## config.mk

```make
export PLATFORM = asap7
export DESIGN_NAME = cache_line_fill_unit_flat
export DESIGN_NICKNAME = d
export VERILOG_FILES = /design/src/rtl/cache_line_fill_unit_if.sv /design/src/rtl/cache_line_fill_unit.sv /design/src/flat_wrapper.sv
export SDC_FILE = /design/constraint.sdc
export NUM_CORES = 1
export LEC_CHECK = 0
export BUFFER_PORTS_ARGS = -buffer_cell BUFx2_ASAP7_75t_R
export CAP_MARGIN = 0
export CORE_MARGIN = 1.5
export CORE_UTILIZATION = 50
export CORNER = BC
export DETAILED_ROUTE_END_ITERATION = 8
export PLACE_DENSITY_LB_ADDON = 0.05
export SETUP_SLACK_MARGIN = 5.0
export SLEW_MARGIN = 20
export SYNTH_ARGS = -nofsm -noshare
export SYNTH_HDL_FRONTEND = slang
export SYNTH_SLANG_ARGS = --single-unit
```

## constraint.sdc

```tcl
# times in ps, capacitances in fF
create_clock -name clk -period 1130 [get_ports clk]
set_input_delay 113 -clock clk [delete_from_list [all_inputs] [get_ports clk]]
set_output_delay 113 -clock clk [all_outputs]
set_load 0.5 [all_outputs]
```

## src/rtl/cache_line_fill_unit_if.sv

```systemverilog
// Bundle of the controller-side miss handshake and the narrow memory beat bus
// of the cache line fill unit. The fill unit uses the slave view; the
// controller / memory environment uses the master view.
interface cache_line_fill_unit_if #(
  parameter int ADDRESS_WIDTH  = 32,
  parameter int LINE_SIZE_BITS = 512,
  parameter int MEM_DATA_WIDTH = 32
);
  // controller -> fill unit
  logic                      i_miss_valid;
  logic [ADDRESS_WIDTH-1:0]  i_miss_addr;
  logic                      i_wb_valid;
  logic [ADDRESS_WIDTH-1:0]  i_wb_addr;
  logic [LINE_SIZE_BITS-1:0] i_wb_line;
  // fill unit -> controller
  logic                      o_miss_ready;
  logic                      o_fill_valid;
  logic [LINE_SIZE_BITS-1:0] o_fill_line;
  logic                      o_busy;
  // fill unit -> memory
  logic                      o_mem_req;
  logic                      o_mem_we;
  logic [ADDRESS_WIDTH-1:0]  o_mem_addr;
  logic [MEM_DATA_WIDTH-1:0] o_mem_wdata;
  // memory -> fill unit
  logic                      i_mem_ack;
  logic [MEM_DATA_WIDTH-1:0] i_mem_rdata;

  modport slave (
    input  i_miss_valid, i_miss_addr, i_wb_valid, i_wb_addr, i_wb_line,
    input  i_mem_ack, i_mem_rdata,
    output o_miss_ready, o_fill_valid, o_fill_line, o_busy,
    output o_mem_req, o_mem_we, o_mem_addr, o_mem_wdata
  );

  modport master (
    output i_miss_valid, i_miss_addr, i_wb_valid, i_wb_addr, i_wb_line,
    output i_mem_ack, i_mem_rdata,
    input  o_miss_ready, o_fill_valid, o_fill_line, o_busy,
    input  o_mem_req, o_mem_we, o_mem_addr, o_mem_wdata
  );
endinterface

```

## src/rtl/cache_line_fill_unit.sv

```systemverilog
// Cache miss handler: optionally writes back a dirty victim line, then reads
// the missing line beat by beat over a narrow memory bus, assembles it and
// returns it to the controller with a one-cycle fill pulse.
module cache_line_fill_unit #(
  parameter int LINE_SIZE_BYTES = 64,
  parameter int ADDRESS_WIDTH   = 32,
  parameter int OFFSET_BITS     = 6,
  parameter int MEM_DATA_WIDTH  = 32
) (
  input  logic                   clk,
  input  logic                   rst,
  cache_line_fill_unit_if.slave  bus
);
  localparam int LINE_SIZE_BITS = 8 * LINE_SIZE_BYTES;
  localparam int BEATS          = LINE_SIZE_BITS / MEM_DATA_WIDTH;
  localparam int CNT_W          = (BEATS > 1) ? $clog2(BEATS) : 1;
  localparam int BYTE_SH        = $clog2(MEM_DATA_WIDTH / 8);
  localparam int TAG_W          = ADDRESS_WIDTH - OFFSET_BITS;

  localparam logic [1:0] S_IDLE = 2'd0;
  localparam logic [1:0] S_WB   = 2'd1;
  localparam logic [1:0] S_FILL = 2'd2;
  localparam logic [1:0] S_RESP = 2'd3;

  logic [1:0]                r_state;
  logic [CNT_W-1:0]          r_cnt;
  logic [TAG_W-1:0]          r_miss_tag;
  logic [TAG_W-1:0]          r_wb_tag;
  logic [LINE_SIZE_BITS-1:0] r_wb_line;
  logic [LINE_SIZE_BITS-1:0] r_fill_line;

  logic                      w_accept;
  logic                      w_req;
  logic                      w_ack;
  logic                      w_last;
  logic [OFFSET_BITS-1:0]    w_off;
  logic                      w_unused_bits;

  assign w_accept = (r_state == S_IDLE) && bus.i_miss_valid;
  assign w_req    = (r_state == S_WB) || (r_state == S_FILL);
  // Acks outside a beat request are meaningless and must not move the FSM.
  assign w_ack    = w_req && bus.i_mem_ack;
  assign w_last   = (r_cnt == CNT_W'(BEATS - 1));
  // Beat offset inside the line; the counter never overflows into the tag.
  assign w_off    = OFFSET_BITS'(r_cnt) << BYTE_SH;
  // Offset bits of incoming addresses are deliberately ignored.
  assign w_unused_bits = ^{bus.i_miss_addr[OFFSET_BITS-1:0], bus.i_wb_addr[OFFSET_BITS-1:0]};

  // Control FSM and beat counter; asynchronous reset aborts any transfer at once.
  always_ff @(posedge clk or posedge rst) begin
    if (rst) begin
      r_state <= S_IDLE;
      r_cnt   <= '0;
    end else begin
      case (r_state)
        S_IDLE: begin
          if (w_accept) begin
            r_cnt   <= '0;
            r_state <= bus.i_wb_valid ? S_WB : S_FILL;
          end
        end
        S_WB: begin
          if (w_ack) begin
            if (w_last) begin
              r_cnt   <= '0;
              r_state <= S_FILL;
            end else begin
              r_cnt   <= r_cnt + 1'b1;
            end
          end
        end
        S_FILL: begin
          if (w_ack) begin
            if (w_last) begin
              r_cnt   <= '0;
              r_state <= S_RESP;
            end else begin
              r_cnt   <= r_cnt + 1'b1;
            end
          end
        end
        default: begin
          r_state <= S_IDLE;
        end
      endcase
    end
  end

  // Capture the request at accept: line tags and the victim data to write back.
  always_ff @(posedge clk) begin
    if (w_accept) begin
      r_miss_tag <= bus.i_miss_addr[ADDRESS_WIDTH-1:OFFSET_BITS];
      r_wb_tag   <= bus.i_wb_addr[ADDRESS_WIDTH-1:OFFSET_BITS];
      r_wb_line  <= bus.i_wb_line;
    end
  end

  // Assemble the fetched line; beat 0 lands in the least significant bits.
  always_ff @(posedge clk or posedge rst) begin
    if (rst) begin
      r_fill_line <= '0;
    end else if ((r_state == S_FILL) && w_ack) begin
      r_fill_line[int'(r_cnt)*MEM_DATA_WIDTH +: MEM_DATA_WIDTH] <= bus.i_mem_rdata;
    end
  end

  // Bus outputs are decoded from state so they drop together with the FSM on reset.
  always_comb begin
    bus.o_mem_addr  = '0;
    bus.o_mem_wdata = '0;
    if (r_state == S_WB) begin
      bus.o_mem_addr  = {r_wb_tag, w_off};
      bus.o_mem_wdata = r_wb_line[int'(r_cnt)*MEM_DATA_WIDTH +: MEM_DATA_WIDTH];
    end else if (r_state == S_FILL) begin
      bus.o_mem_addr  = {r_miss_tag, w_off};
    end
  end

  assign bus.o_mem_req    = w_req;
  assign bus.o_mem_we     = (r_state == S_WB);
  assign bus.o_miss_ready = (r_state == S_IDLE);
  assign bus.o_busy       = (r_state != S_IDLE);
  assign bus.o_fill_valid = (r_state == S_RESP);
  assign bus.o_fill_line  = r_fill_line;
endmodule

```

## src/flat_wrapper.sv

```systemverilog
// flat-port wrapper written by rule: the top's interface ports become plain ports
module cache_line_fill_unit_flat 
#(
  parameter int LINE_SIZE_BYTES = 64,
  parameter int ADDRESS_WIDTH   = 32,
  parameter int OFFSET_BITS     = 6,
  parameter int MEM_DATA_WIDTH  = 32
)
  (clk, rst, bus_i_miss_valid, bus_i_miss_addr, bus_i_wb_valid, bus_i_wb_addr, bus_i_wb_line, bus_i_mem_ack, bus_i_mem_rdata, bus_o_miss_ready, bus_o_fill_valid, bus_o_fill_line, bus_o_busy, bus_o_mem_req, bus_o_mem_we, bus_o_mem_addr, bus_o_mem_wdata);
  cache_line_fill_unit_if #(.ADDRESS_WIDTH(ADDRESS_WIDTH), .LINE_SIZE_BITS(512), .MEM_DATA_WIDTH(MEM_DATA_WIDTH)) bus_i ();
  input  logic clk;
  input  logic rst;
  input wire logic [$bits(bus_i.i_miss_valid)-1:0] bus_i_miss_valid;
  input wire logic [$bits(bus_i.i_miss_addr)-1:0] bus_i_miss_addr;
  input wire logic [$bits(bus_i.i_wb_valid)-1:0] bus_i_wb_valid;
  input wire logic [$bits(bus_i.i_wb_addr)-1:0] bus_i_wb_addr;
  input wire logic [$bits(bus_i.i_wb_line)-1:0] bus_i_wb_line;
  input wire logic [$bits(bus_i.i_mem_ack)-1:0] bus_i_mem_ack;
  input wire logic [$bits(bus_i.i_mem_rdata)-1:0] bus_i_mem_rdata;
  output wire logic [$bits(bus_i.o_miss_ready)-1:0] bus_o_miss_ready;
  output wire logic [$bits(bus_i.o_fill_valid)-1:0] bus_o_fill_valid;
  output wire logic [$bits(bus_i.o_fill_line)-1:0] bus_o_fill_line;
  output wire logic [$bits(bus_i.o_busy)-1:0] bus_o_busy;
  output wire logic [$bits(bus_i.o_mem_req)-1:0] bus_o_mem_req;
  output wire logic [$bits(bus_i.o_mem_we)-1:0] bus_o_mem_we;
  output wire logic [$bits(bus_i.o_mem_addr)-1:0] bus_o_mem_addr;
  output wire logic [$bits(bus_i.o_mem_wdata)-1:0] bus_o_mem_wdata;
  assign bus_i.i_miss_valid = bus_i_miss_valid;
  assign bus_i.i_miss_addr = bus_i_miss_addr;
  assign bus_i.i_wb_valid = bus_i_wb_valid;
  assign bus_i.i_wb_addr = bus_i_wb_addr;
  assign bus_i.i_wb_line = bus_i_wb_line;
  assign bus_i.i_mem_ack = bus_i_mem_ack;
  assign bus_i.i_mem_rdata = bus_i_mem_rdata;
  assign bus_o_miss_ready = bus_i.o_miss_ready;
  assign bus_o_fill_valid = bus_i.o_fill_valid;
  assign bus_o_fill_line = bus_i.o_fill_line;
  assign bus_o_busy = bus_i.o_busy;
  assign bus_o_mem_req = bus_i.o_mem_req;
  assign bus_o_mem_we = bus_i.o_mem_we;
  assign bus_o_mem_addr = bus_i.o_mem_addr;
  assign bus_o_mem_wdata = bus_i.o_mem_wdata;
  cache_line_fill_unit #(.LINE_SIZE_BYTES(LINE_SIZE_BYTES), .ADDRESS_WIDTH(ADDRESS_WIDTH), .OFFSET_BITS(OFFSET_BITS), .MEM_DATA_WIDTH(MEM_DATA_WIDTH)) u_core (.clk(clk), .rst(rst), .bus(bus_i));
endmodule
```

==> results of run 1 <==
power groups by stage:
stage	Combinational (µW)	Clock (µW)	Sequential [µW]
after floorplan	2360	0	2860
after global placement	3090	0	2870
after detailed placement	3100	0	2870
after CTS	3110	1110	2830
after global routing	3270	1140	2860
final	3150	1100	2830
routing by layer:
layer	GRT usage [%]	vias up
M1	-	19315
M2	33.9	29892
M3	32.8	4445
M4	9.53	848
M5	5.88	14
M6	0	2
M7	0.0703	-
cells by family (layout without fill, tap and decap cells):
logic type | count (synthesis) | in the layout
compound gates | 1485 | 1485
xor+xnor | 1 | 1
buf+inv | 1217 | 2111
flops | 1082 | 1082
other cells | 2 | 520
simple gates | 1500 | 1500
path summary, 6_finish.rpt:
path	to	start	slack (ps)
max	bus_o_mem_wdata[15]	u_core.r_cnt[0]$_DFFE_PP0P_	535
min	u_core.r_miss_tag[21]$_DFFE_PP_	bus_i_miss_addr[27]	37
max reg2reg	u_core.r_wb_line[328]$_DFFE_PP_	u_core.r_state[0]$_DFFE_PP0P_	631
min reg2reg	u_core.bus.o_fill_line[507]$_DFFE_PP0P_	u_core.bus.o_fill_line[507]$_DFFE_PP0P_	40
max in group asynchronous	u_core.bus.o_fill_line[195]$_DFFE_PP0P_	rst	818
min in group asynchronous	u_core.bus.o_fill_line[305]$_DFFE_PP0P_	rst	42
flip-flops by register name, summed over array words and instances (netlist names):
name / flops
u_core.r_wb_line: 512
u_core.bus.o_fill_line: 512
u_core.r_miss_tag: 26
u_core.r_wb_tag: 26
u_core.r_cnt: 4
u_core.r_state: 2
cells in the final DEF (no fill, tap or decap), types with 3 or more instances in the layout:
cell         synthesis  final
AND2x2             296    296
AND3x1             186    185
AND4x1             101     99
AND5x2               1      3
AO21x1             920    920
AO33x2              32     32
AOI21x1             68     68
BUFx12               0     13
BUFx16f              0     66
BUFx2              415   1187
BUFx3               19     27
BUFx4f               0      6
BUFx6f               5     13
BUFx8                0      7
DFFASRHQNx1        518    518
DFFHQNx1           564    564
INVx1              776    773
INVx2                2      3
INVx3                0     10
NAND2x1            397    395
NOR2x1             376    374
OA211x2            223    223
OA21x2             213    213
OAI22x1             26     26
OR2x2                3      3
OR3x1               96     96
OR4x1               36     34
OR5x2                0      3
TIEHIx1              1    518
per-stage QoR:
step / area [µm²] / power, µW
6_report: 826 / 7080
5_1_grt: 826 / 7270
4_1_cts: 822 / 7050
3_5_place_dp: 798 / 5970
3_3_place_gp: 798 / 5960
2_1_floorplan: 729 / 5220
final cells by class:
class	count	area (µm²)	area share [%]
clock buffers	88	23.1	2.79
clock inverters	12	1.22	0.148
inverters	778	34.1	4.13
multi-input cells	2986	280	33.8
flip-flops and latches	1082	361	43.7
well taps	346	10.1	1.22
tie cells	520	22.7	2.75
repair buffers	1233	94.7	11.5
==> metrics.md, run 1 <==
| Metric | Value |
|---|---|
| Status | `finished clean` |
| Worst path bufs/invs | `3` |
| Endpoints failing setup | `0` |
| First-pass DRT Iterations | `4` |
| Post-CTS Setup Bufs | `0` |
| Finished Layout Cells | `between 7000 and 8000` |
| Seq/Total Area, Yosys | `51.1%` |
| Post-synthesis xor/xnor area fraction | `less than 1%` |
| Skew-Pair Late Insertion Delay | `between 80 and 90 ps` |
| Worst Setup Start Kind | `register` |
| Final Skew | `10.1 ps` |
| Sw Pwr | `2490 µW` |
| CTS Sinks | `roughly 1100` |
| CP max stage cell | `OA211x2` |
| Largest net degree at the start of global routing | `138` |
| TritonCTS buffer count | `55` |
| First-pass GRT wire length | `32700 µm` |
| Crit-path cells | `INVx3, BUFx3, OA211x2, OR3x1, AO33x2, BUFx2` |
| Share of cells above drive strength 1 | `31.7%` |
| Full die area | `1650 µm²` |
| Largest family of logic cells by synthesized area | `compound AO/OA/AOI/OAI gates` |
| Net Sw Frac | `35.1%` |
| Placed Instances | `roughly 7000` |
| Ranking of synthesized cells by area | `DFFASRHQNx1, DFFHQNx1, AO21x1, NAND2x1, INVx1` |
| P_int | `4590 µW` |
| Port Buffer Count | `1179` |
| RSZ-0062 raised after global routing | `false` |
| Number of I/O pins | `around 1200` |
| Hold WC Path Type | `input pin to register` |
| Worst VDD drop | `roughly 0.003 V` |
| Final nets | `7269` |
| CTS-repair resized insts | `0` |
| Largest area contributor in the netlist | `DFFASRHQNx1` |
| Share of the synthesized area in the top cell type | `27.8%` |
| Fin Hold WS | `36.8 ps` |
| Pleak | `0.453 µW` |
| CTS tree | `built` |
| Setup TNS Final | `0 ps` |
| Starting DRT DRC Count | `1273` |
| Slew Limit Headroom | `11.5%` |
| Detailed Route WL | `24000 µm` |
| CP Data Arrival Time | `between 400 and 500 ps` |
| Min cycle time layout | `~590 ps` |
| Ys flop type | `DFFHQNx1` |
| Pre-CTS setup slack | `641 ps` |
| Initial Utilization | `approximately half` |
| Routed Antenna Nets | `0` |
| Post-synth cell types | `30` |
| PwrDens | `between 8000 and 9000 nW/µm²` |
| Hold-fix buffers at CTS | `0` |
| Via count | `54516` |
| Top delay family on crit path | `buffers and inverters` |
| Total grt overflow | `0` |
| Hold depth | `2` |
| GRT Util Overall | `about 17%` |
| Die Wd | `40.6 µm` |
| M3 wire len | `11100 µm` |
| Top cells by count, synth | `AO21x1, INVx1, DFFHQNx1` |
| FP Rows | `138` |
| Clock Tree Buf Depth | `3` |
| Complex-gate fraction of the synthesized area | `20.5%` |
| Fillcell total | `between 7000 and 8000` |
| Largest stage delay, worst path | `slightly above 70 ps` |
| Avg Inst Size Synth | `roughly 0.13 µm²` |
| WL M4 | `3960 µm` |
| Clock network power share | `15.6%` |
| R2r worst-path depth | `7` |
| Yosys warning count | `1` |
| Max Cap Violations | `0` |
| Top layer in use | `M7` |
| Worst endpoint required time | `between 1000 and 1500 ps` |
| Slew Limit Fails | `0` |
| Measured slew at the worst slew-check pin | `283 ps` |
| Final worst setup slack | `535 ps` |
| Sequential share of power | `39.9%` |
| Crit Path Category | `register to output pin` |
| Die Ht | `40.6 µm` |
| Hold Vio Cnt, Final | `0` |
| Post-DP HPWL | `17700 µm` |
| Post-synth ARST share | `47.9%` |
| Core ar. | `about 1400 µm²` |
| Combinational cell fraction of total power | `44.5%` |
| CP max FO | `79` |
| # diodes | `0` |
| Simple-gate portion of the synthesized area | `18.9%` |
| Layout area overhead | `17.0%` |
| Routability Congestion | `0.599` |
| CTS H-tree lvls | `2` |
| Final period utilization | `between 50% and 60%` |
| Mapped cell area | `707 µm²` |
| WL M2 | `about 7400 µm` |
| DRC | `0` |
| Synthesized instance count | `5287` |
| Vias per cell | `roughly 7.7` |
| Critical path depth | `6` |
| FF+latch count, synth | `approximately 1100` |
| Adder-cell share of the synthesized area | `0%` |
| Vias in the first global route | `45357` |
| Routed len/inst | `~3.4 µm` |
| Clock slew at reported path FFs | `18 ps` |
| CP endpoint kind | `output pin` |
| Final Util | `59.1%` |
| Root Driver | `BUFx8` |
| F_max | `1680 MHz` |
| Top-count cell post-synth | `AO21x1` |
(Power assumes the default switching activity.)
==> run 2: changes to the inputs <==
- CORE_AREA: not set -> 1.5 1.5 39.3 39.5
- CORE_MARGIN: 1.5 -> not set
- CORE_UTILIZATION: 50 -> not set
- DIE_AREA: not set -> 0 0 40.8 41
- clock period: 1130 -> 610 ps (I/O delays scaled with it)
==> metrics.md, run 2 (synthesis results as in run 1) <==
| Metric | Value |
|---|---|
| Post-CTS Setup Bufs | `0` |
| Vias in the first global route | `50522` |
| DRC | `0` |
| P_int | `8560 µW` |
| Crit-path cells | `BUFx6f, BUFx6f, OA211x2, OR3x1, AO33x2, BUFx2` |
| Commonest non-fill, non-tap cell in the layout | `BUFx2` |
| Die Ht | `41 µm` |
| FF-to-FF End | `u_core.bus.o_fill_line[371]$_DFFE_PP0P_` |
| Routed Antenna Nets | `0` |
| Slew Limit Fails | `between 50 and 60` |
| F_max | `1750 MHz` |
| Hold depth | `3` |
| Vias per cell | `7.46` |
| Worst endpoint required time | `549 ps` |
| TritonCTS buffer count | `55` |
| Net Sw Frac | `a little over a third` |
| Detailed Route WL | `24500 µm` |
| CP dominant cell by count | `BUFx6f` |
| CP endpoint kind | `output pin` |
| Failing checks | `slew limit` |
| PwrDens | `between 10000 and 15000 nW/µm²` |
| Final Util | `roughly 62%` |
| FF-to-FF setup slack | `154 ps` |
| GRT Util Overall | `around 17%` |
| Endpoints failing setup | `0` |
| Worst VDD drop | `0.00626 V` |
| Clock network power share | `15.3%` |
| DP Area | `800 µm²` |
| CTS Sinks | `1082` |
| Final Skew | `10.1 ps` |
| Worst reg2reg path startpoint | `u_core.r_cnt[2]$_DFFE_PP0P_` |
| Pleak | `0.487 µW` |
| Full die area | `around 1700 µm²` |
| Hold path start | `bus_i_wb_line[404]` |
| Root Driver | `BUFx8` |
| Fillcell total | `slightly below 8000` |
| Final nets | `8139` |
| Slew Limit Headroom | `-20.3%` |
| Hold Path End | `u_core.r_wb_line[404]$_DFFE_PP_` |
| Starting DRT DRC Count | `1585` |
| Measured slew at the worst slew-check pin | `385 ps` |
| First-pass GRT wire length | `between 30000 and 40000 µm` |
| Clock slew at reported path FFs | `18 ps` |
| FP Rows | `140` |
| R2r worst-path depth | `5` |
| Share of cells above drive strength 1 | `a little under 40%` |
| Crit Path Category | `register to output pin` |
| CP max FO | `104` |
| Design Area, Final | `887 µm²` |
| Port Buffer Count | `1179` |
| CTS-repair resized insts | `0` |
| Setup TNS Final | `0 ps` |
| Via count | `59074` |
| Max Cap Violations | `0` |
| Combinational cell fraction of total power | `around 45%` |
| First-pass DRT Iterations | `4` |
| Worst Setup Start Kind | `register` |
| Clock Tree Buf Depth | `3` |
| Initial Utilization | `49.5%` |
| Routed len/inst | `3.10 µm` |
| Die Wd | `40.8 µm` |
| Routability Congestion | `0.598` |
| Commonest non-fill, non-tap cells in the layout | `BUFx2, AO21x1, INVx1, DFFHQNx1` |
| # diodes | `0` |
| Final period utilization | `93.5%` |
| Pwr Total | `13200 µW` |
| Hold WC Path Type | `input pin to register` |
| Sequential share of power | `~40%` |
| Skew-Pair Late Insertion Delay | `between 80 and 90 ps` |
| Status | `complete, but fails checks` |
| Multi-input gate area | `280 µm²` |
| RSZ-0062 raised after global routing | `false` |
| Number of I/O pins | `about 1200` |
| CTS H-tree lvls | `2` |
| Sequential cell area | `361 µm²` |
| CP max stage cell | `OA211x2` |
| Layout area overhead | `25.6%` |
| Core ar. | `1430 µm²` |
| Sw Pwr | `4660 µW` |
| Min cycle time layout | `571 ps` |
| Post-DP HPWL | `between 15000 and 20000 µm` |
| CTS tree | `built` |
| Largest net degree at the start of global routing | `133` |
| CP Data Arrival Time | `510 ps` |
| Largest stage delay, worst path | `76 ps` |
| Hold Vio Cnt, Final | `0` |
| Total grt overflow | `0` |
## run 2: critical path, delay by kind of cell (launching register included)
kind                   cells  cell delay, ps
buffers and inverters      3              80
and+or+nand+nor            1              27
DFF                        1              72
AOI/OAI and AO/OA          2             106
## run 2: worst max path at each step
| stage | startpoint | end | slack [ps] | depth (start not counted) |
|---|---|---|---|---|
| floorplan | rst | u_core.bus.o_fill_line[0]$_DFFE_PP0P_ | 52 | 1 |
| global placement | u_core.r_cnt[2]$_DFFE_PP0P_ | u_core.bus.o_fill_line[462]$_DFFE_PP0P_ | 169 | 3 |
| detailed placement | u_core.r_cnt[2]$_DFFE_PP0P_ | u_core.bus.o_fill_line[465]$_DFFE_PP0P_ | 168 | 3 |
| global route | u_core.r_cnt[2]$_DFFE_PP0P_ | bus_o_mem_wdata[21] | 30 | 6 |
| CTS | u_core.r_cnt[2]$_DFFE_PP0P_ | bus_o_mem_wdata[12] | 90 | 5 |
| finish | u_core.r_cnt[1]$_DFFE_PP0P_ | bus_o_mem_wdata[7] | 39 | 6 |
## run 2: repair_timing
item,in CTS,in global routing
setup endpoints to repair,0,0
hold endpoints to repair,678,13
hold buffers,850,13
## run 2: area by class of cell
type	instances	share of cell area [%]
timing repair buffer	2103	17.6
multi-input combinational	2986	31.5
sequential	1082	40.7
clock inverter	11	0.100
clock buffer	87	2.57
tap	351	1.15
inverter	778	3.85
tie	520	2.56
## run 2: layer usage
| metal | global-route usage, % | vias to the layer above | routed length (µm) |
|---|---|---|---|
| M1 | - | 21053 | - |
| M2 | 35.3 | 32204 | 7610 |
| M3 | 34.6 | 4986 | 11800 |
| M4 | 7.28 | 829 | 3760 |
| M5 | 5.13 | 2 | 1370 |
| M6 | 0.0182 | 0 | 2 |
| M7 | 0 | - | 0 |
## run 2: stage by stage
step	setup WS, ps	hold slack, ps	instances
finish	39.4	5.04	7918
floorplan	52.5	38.0	5805
CTS	90.2	0.0156	7902
global route	30.2	0.262	7918
global placement	169	39.5	6954
detailed placement	168	39.7	6954
## run 2: power groups by stage
stage,combinational [µW],clock [µW],sequential (µW)
4_1_cts,5870,2020,5260
3_3_place_gp,5700,0,5330
6_report,5950,2020,5260
2_1_floorplan,4380,0,5270
3_5_place_dp,5730,0,5330
5_1_grt,6170,2090,5310
==> run 3: changes to the inputs <==
- ABC_AREA: not set -> 1
- CORE_AREA: 1.5 1.5 39.3 39.5 -> 1.5 1.5 38.8 39
- DIE_AREA: 0 0 40.8 41 -> 0 0 40.3 40.5
==> metrics.md, run 3 <==
| Metric | Value |
|---|---|
| Number of I/O pins | `about 1200` |
| GRT Util Overall | `17.3%` |
| Design Area, Final | `around 940 µm²` |
| Total grt overflow | `0` |
| CP endpoint kind | `output pin` |
| Initial Utilization | `a little over half` |
| Pleak | `0.516 µW` |
| Status | `finished clean` |
| CTS H-tree lvls | `2` |
| Routability Congestion | `0.609` |
| Crit Path Category | `register to output pin` |
| Slew Limit Headroom | `16.2%` |
| Via count | `slightly below 60000` |
| CP Data Arrival Time | `491 ps` |
| CTS-repair resized insts | `0` |
| Post-DP HPWL | `about 18000 µm` |
| Share of the synthesized area in the top cell type | `27.0%` |
| Final nets | `8583` |
| Mapped cell area | `728 µm²` |
| Largest area contributor in the netlist | `DFFASRHQNx1` |
| CTS Sinks | `around 1100` |
| Fillcell total | `around 7500` |
| Worst Setup Start Kind | `register` |
| Top-count cell post-synth | `NOR2x1` |
| Top cells by count, synth | `NOR2x1, AO21x1, INVx1` |
| FP Rows | `138` |
| Hold Vio Cnt, Final | `0` |
| Pwr Total | `12600 µW` |
| Slew Limit Fails | `0` |
| Port Buffer Count | `1179` |
| Final Skew | `around 9.9 ps` |
| Crit-path cells | `INVx5, BUFx6f, OAI21x1, AOI21x1, NOR2x1, AOI21x1, BUFx2` |
| Commonest non-fill, non-tap cell in the layout | `BUFx2` |
| Full die area | `1630 µm²` |
| Die Wd | `between 40 and 50 µm` |
| # diodes | `0` |
| DRC | `0` |
| Post-CTS Setup Bufs | `0` |
| Routed Antenna Nets | `0` |
| Pre-CTS setup slack | `168 ps` |
| First-pass DRT Iterations | `4` |
| Root Driver | `BUFx8` |
| CP max stage cell | `DFFASRHQNx1` |
| F_max | `1810 MHz` |
| Vias in the first global route | `around 52000` |
| Die Ht | `40.5 µm` |
| Seq/Total Area, Yosys | `49.5%` |
| DP Area | `827 µm²` |
| Worst VDD drop | `0.00546 V` |
| Core ar. | `1390 µm²` |
| Post-synth cell types | `30` |
| Synthesized instance count | `5366` |
| Worst endpoint required time | `about 550 ps` |
| RSZ-0062 raised after global routing | `false` |
| First-pass GRT wire length | `roughly 34000 µm` |
| FF+latch count, synth | `1082` |
| Final worst setup slack | `slightly below 60 ps` |
| Multi-input gate area | `314 µm²` |
| Layout area overhead | `28.5%` |
| Detailed Route WL | `roughly 24000 µm` |
| PwrDens | `13500 nW/µm²` |
| Clock slew at reported path FFs | `15 ps` |
| Hold-fix buffers at CTS | `1128` |
| Hold WC Path Type | `input pin to asynchronous set/reset pin` |
| Max Cap Violations | `0` |
| CTS tree | `built` |
| Starting DRT DRC Count | `1493` |
| CP dominant cell by count | `AOI21x1` |
| Avg Inst Size Synth | `0.136 µm²` |
| Setup TNS Final | `0 ps` |
| CP max FO | `62` |
| Share of cells above drive strength 1 | `32.9%` |
| Ys flop type | `DFFHQNx1` |
| Routed len/inst | `2.92 µm` |
| Min cycle time layout | `552 ps` |
| TritonCTS buffer count | `55` |
| Commonest non-fill, non-tap cells in the layout | `BUFx2, NOR2x1, AO21x1, INVx1, DFFHQNx1` |
| Sequential cell area | `361 µm²` |
| Vias per cell | `approximately 7` |
| Ranking of synthesized cells by area | `DFFASRHQNx1, DFFHQNx1, NOR2x1, AO21x1, OAI21x1` |
| Largest net degree at the start of global routing | `about 110` |
| Clock Tree Buf Depth | `3` |
| Measured slew at the worst slew-check pin | `roughly 270 ps` |
| Largest stage delay, worst path | `86 ps` |
| Final period utilization | `90.5%` |
| Skew-Pair Late Insertion Delay | `85 ps` |
| Yosys warning count | `1` |
| Endpoints failing setup | `0` |
| Post-synth ARST share | `47.9%` |
## run 3: cell types whose count changed after synthesis, sizes merged, moves of 82 or more
cell / change
NOR2: +1050
INV: -203
AND4: -98
AND2: -265
OA21: -131
OA211: -223
OR3: -82
OAI21: +430
AND3: -141
NAND2: -177
AOI21: +112
## run 3: worst paths after layout
check	slack, ps	end	depth (start not counted)	start
hold reg to reg	45	u_core.bus.o_fill_line[75]$_DFFE_PP0P_	3	u_core.bus.o_fill_line[75]$_DFFE_PP0P_
setup / recovery	58	bus_o_mem_wdata[11]	7	u_core.r_cnt[1]$_DFFE_PP0P_
hold / removal	3	u_core.bus.o_fill_line[111]$_DFFE_PP0P_	4	rst
setup reg to reg	149	u_core.bus.o_fill_line[348]$_DFFE_PP0P_	9	u_core.r_cnt[1]$_DFFE_PP0P_
min in group clk	6	u_core.r_wb_line[276]$_DFFE_PP_	3	bus_i_wb_line[276]
max in group asynchronous	422	u_core.bus.o_fill_line[217]$_DFFE_PP0P_	6	rst
## run 3: critical path: cells and delay by family, from the launching register on
kind	cells	cell delay, ps
AND/OR/NAND/NOR	1	25
flip-flops	1	86
buffers and inverters	3	120
AO/OA/AOI/OAI	3	59
## run 3: kinds of logic (layout without fill, tap and decap cells)
group                  count (synthesis)  after routing  share of synthesized area [%]
AOI/OAI and AO/OA                   1604           1604                           22.1
buffers and inverters                938           3066                           7.33
DFF                                 1082           1082                           49.5
other                                  2            520                         0.0120
and+or+nand+nor                     1740           1740                           21.0
## run 3: area by class of cell
cell class | instances | area share (%)
clock buffer | 87 | 2.32
inverter | 575 | 2.71
tap | 346 | 1.08
clock inverter | 12 | 0.145
tie | 520 | 2.43
sequential | 1082 | 38.6
timing repair buffer | 2392 | 19.2
multi-input combinational | 3344 | 33.6
## run 3: per-stage QoR
stage	hold slack (ps)	instances	util (%)
after global routing	0.245	8358	67.4
after detailed placement	44.7	7119	59.6
after floorplan	43.6	5884	-
after CTS	0.0610	8346	67.2
after global placement	44.2	7119	59.6
final	3.27	8358	67.4
## run 3: routing by layer
layer | wire length, µm | GRT usage [%] | share of wire (%)
M7 | 0 | 0 | 0
M6 | 6 | 0.0264 | 0.025
M5 | 1310 | 5.25 | 5.3
M4 | 3900 | 7.65 | 16
M3 | 11700 | 35.3 | 48
M2 | 7480 | 36.8 | 31
## run 3: where the power goes
part | internal [µW] | total [µW] | switching, µW
clock network | 1010 | 1980 | 972
logic | 2490 | 5590 | 3110
registers | 4250 | 5060 | 814
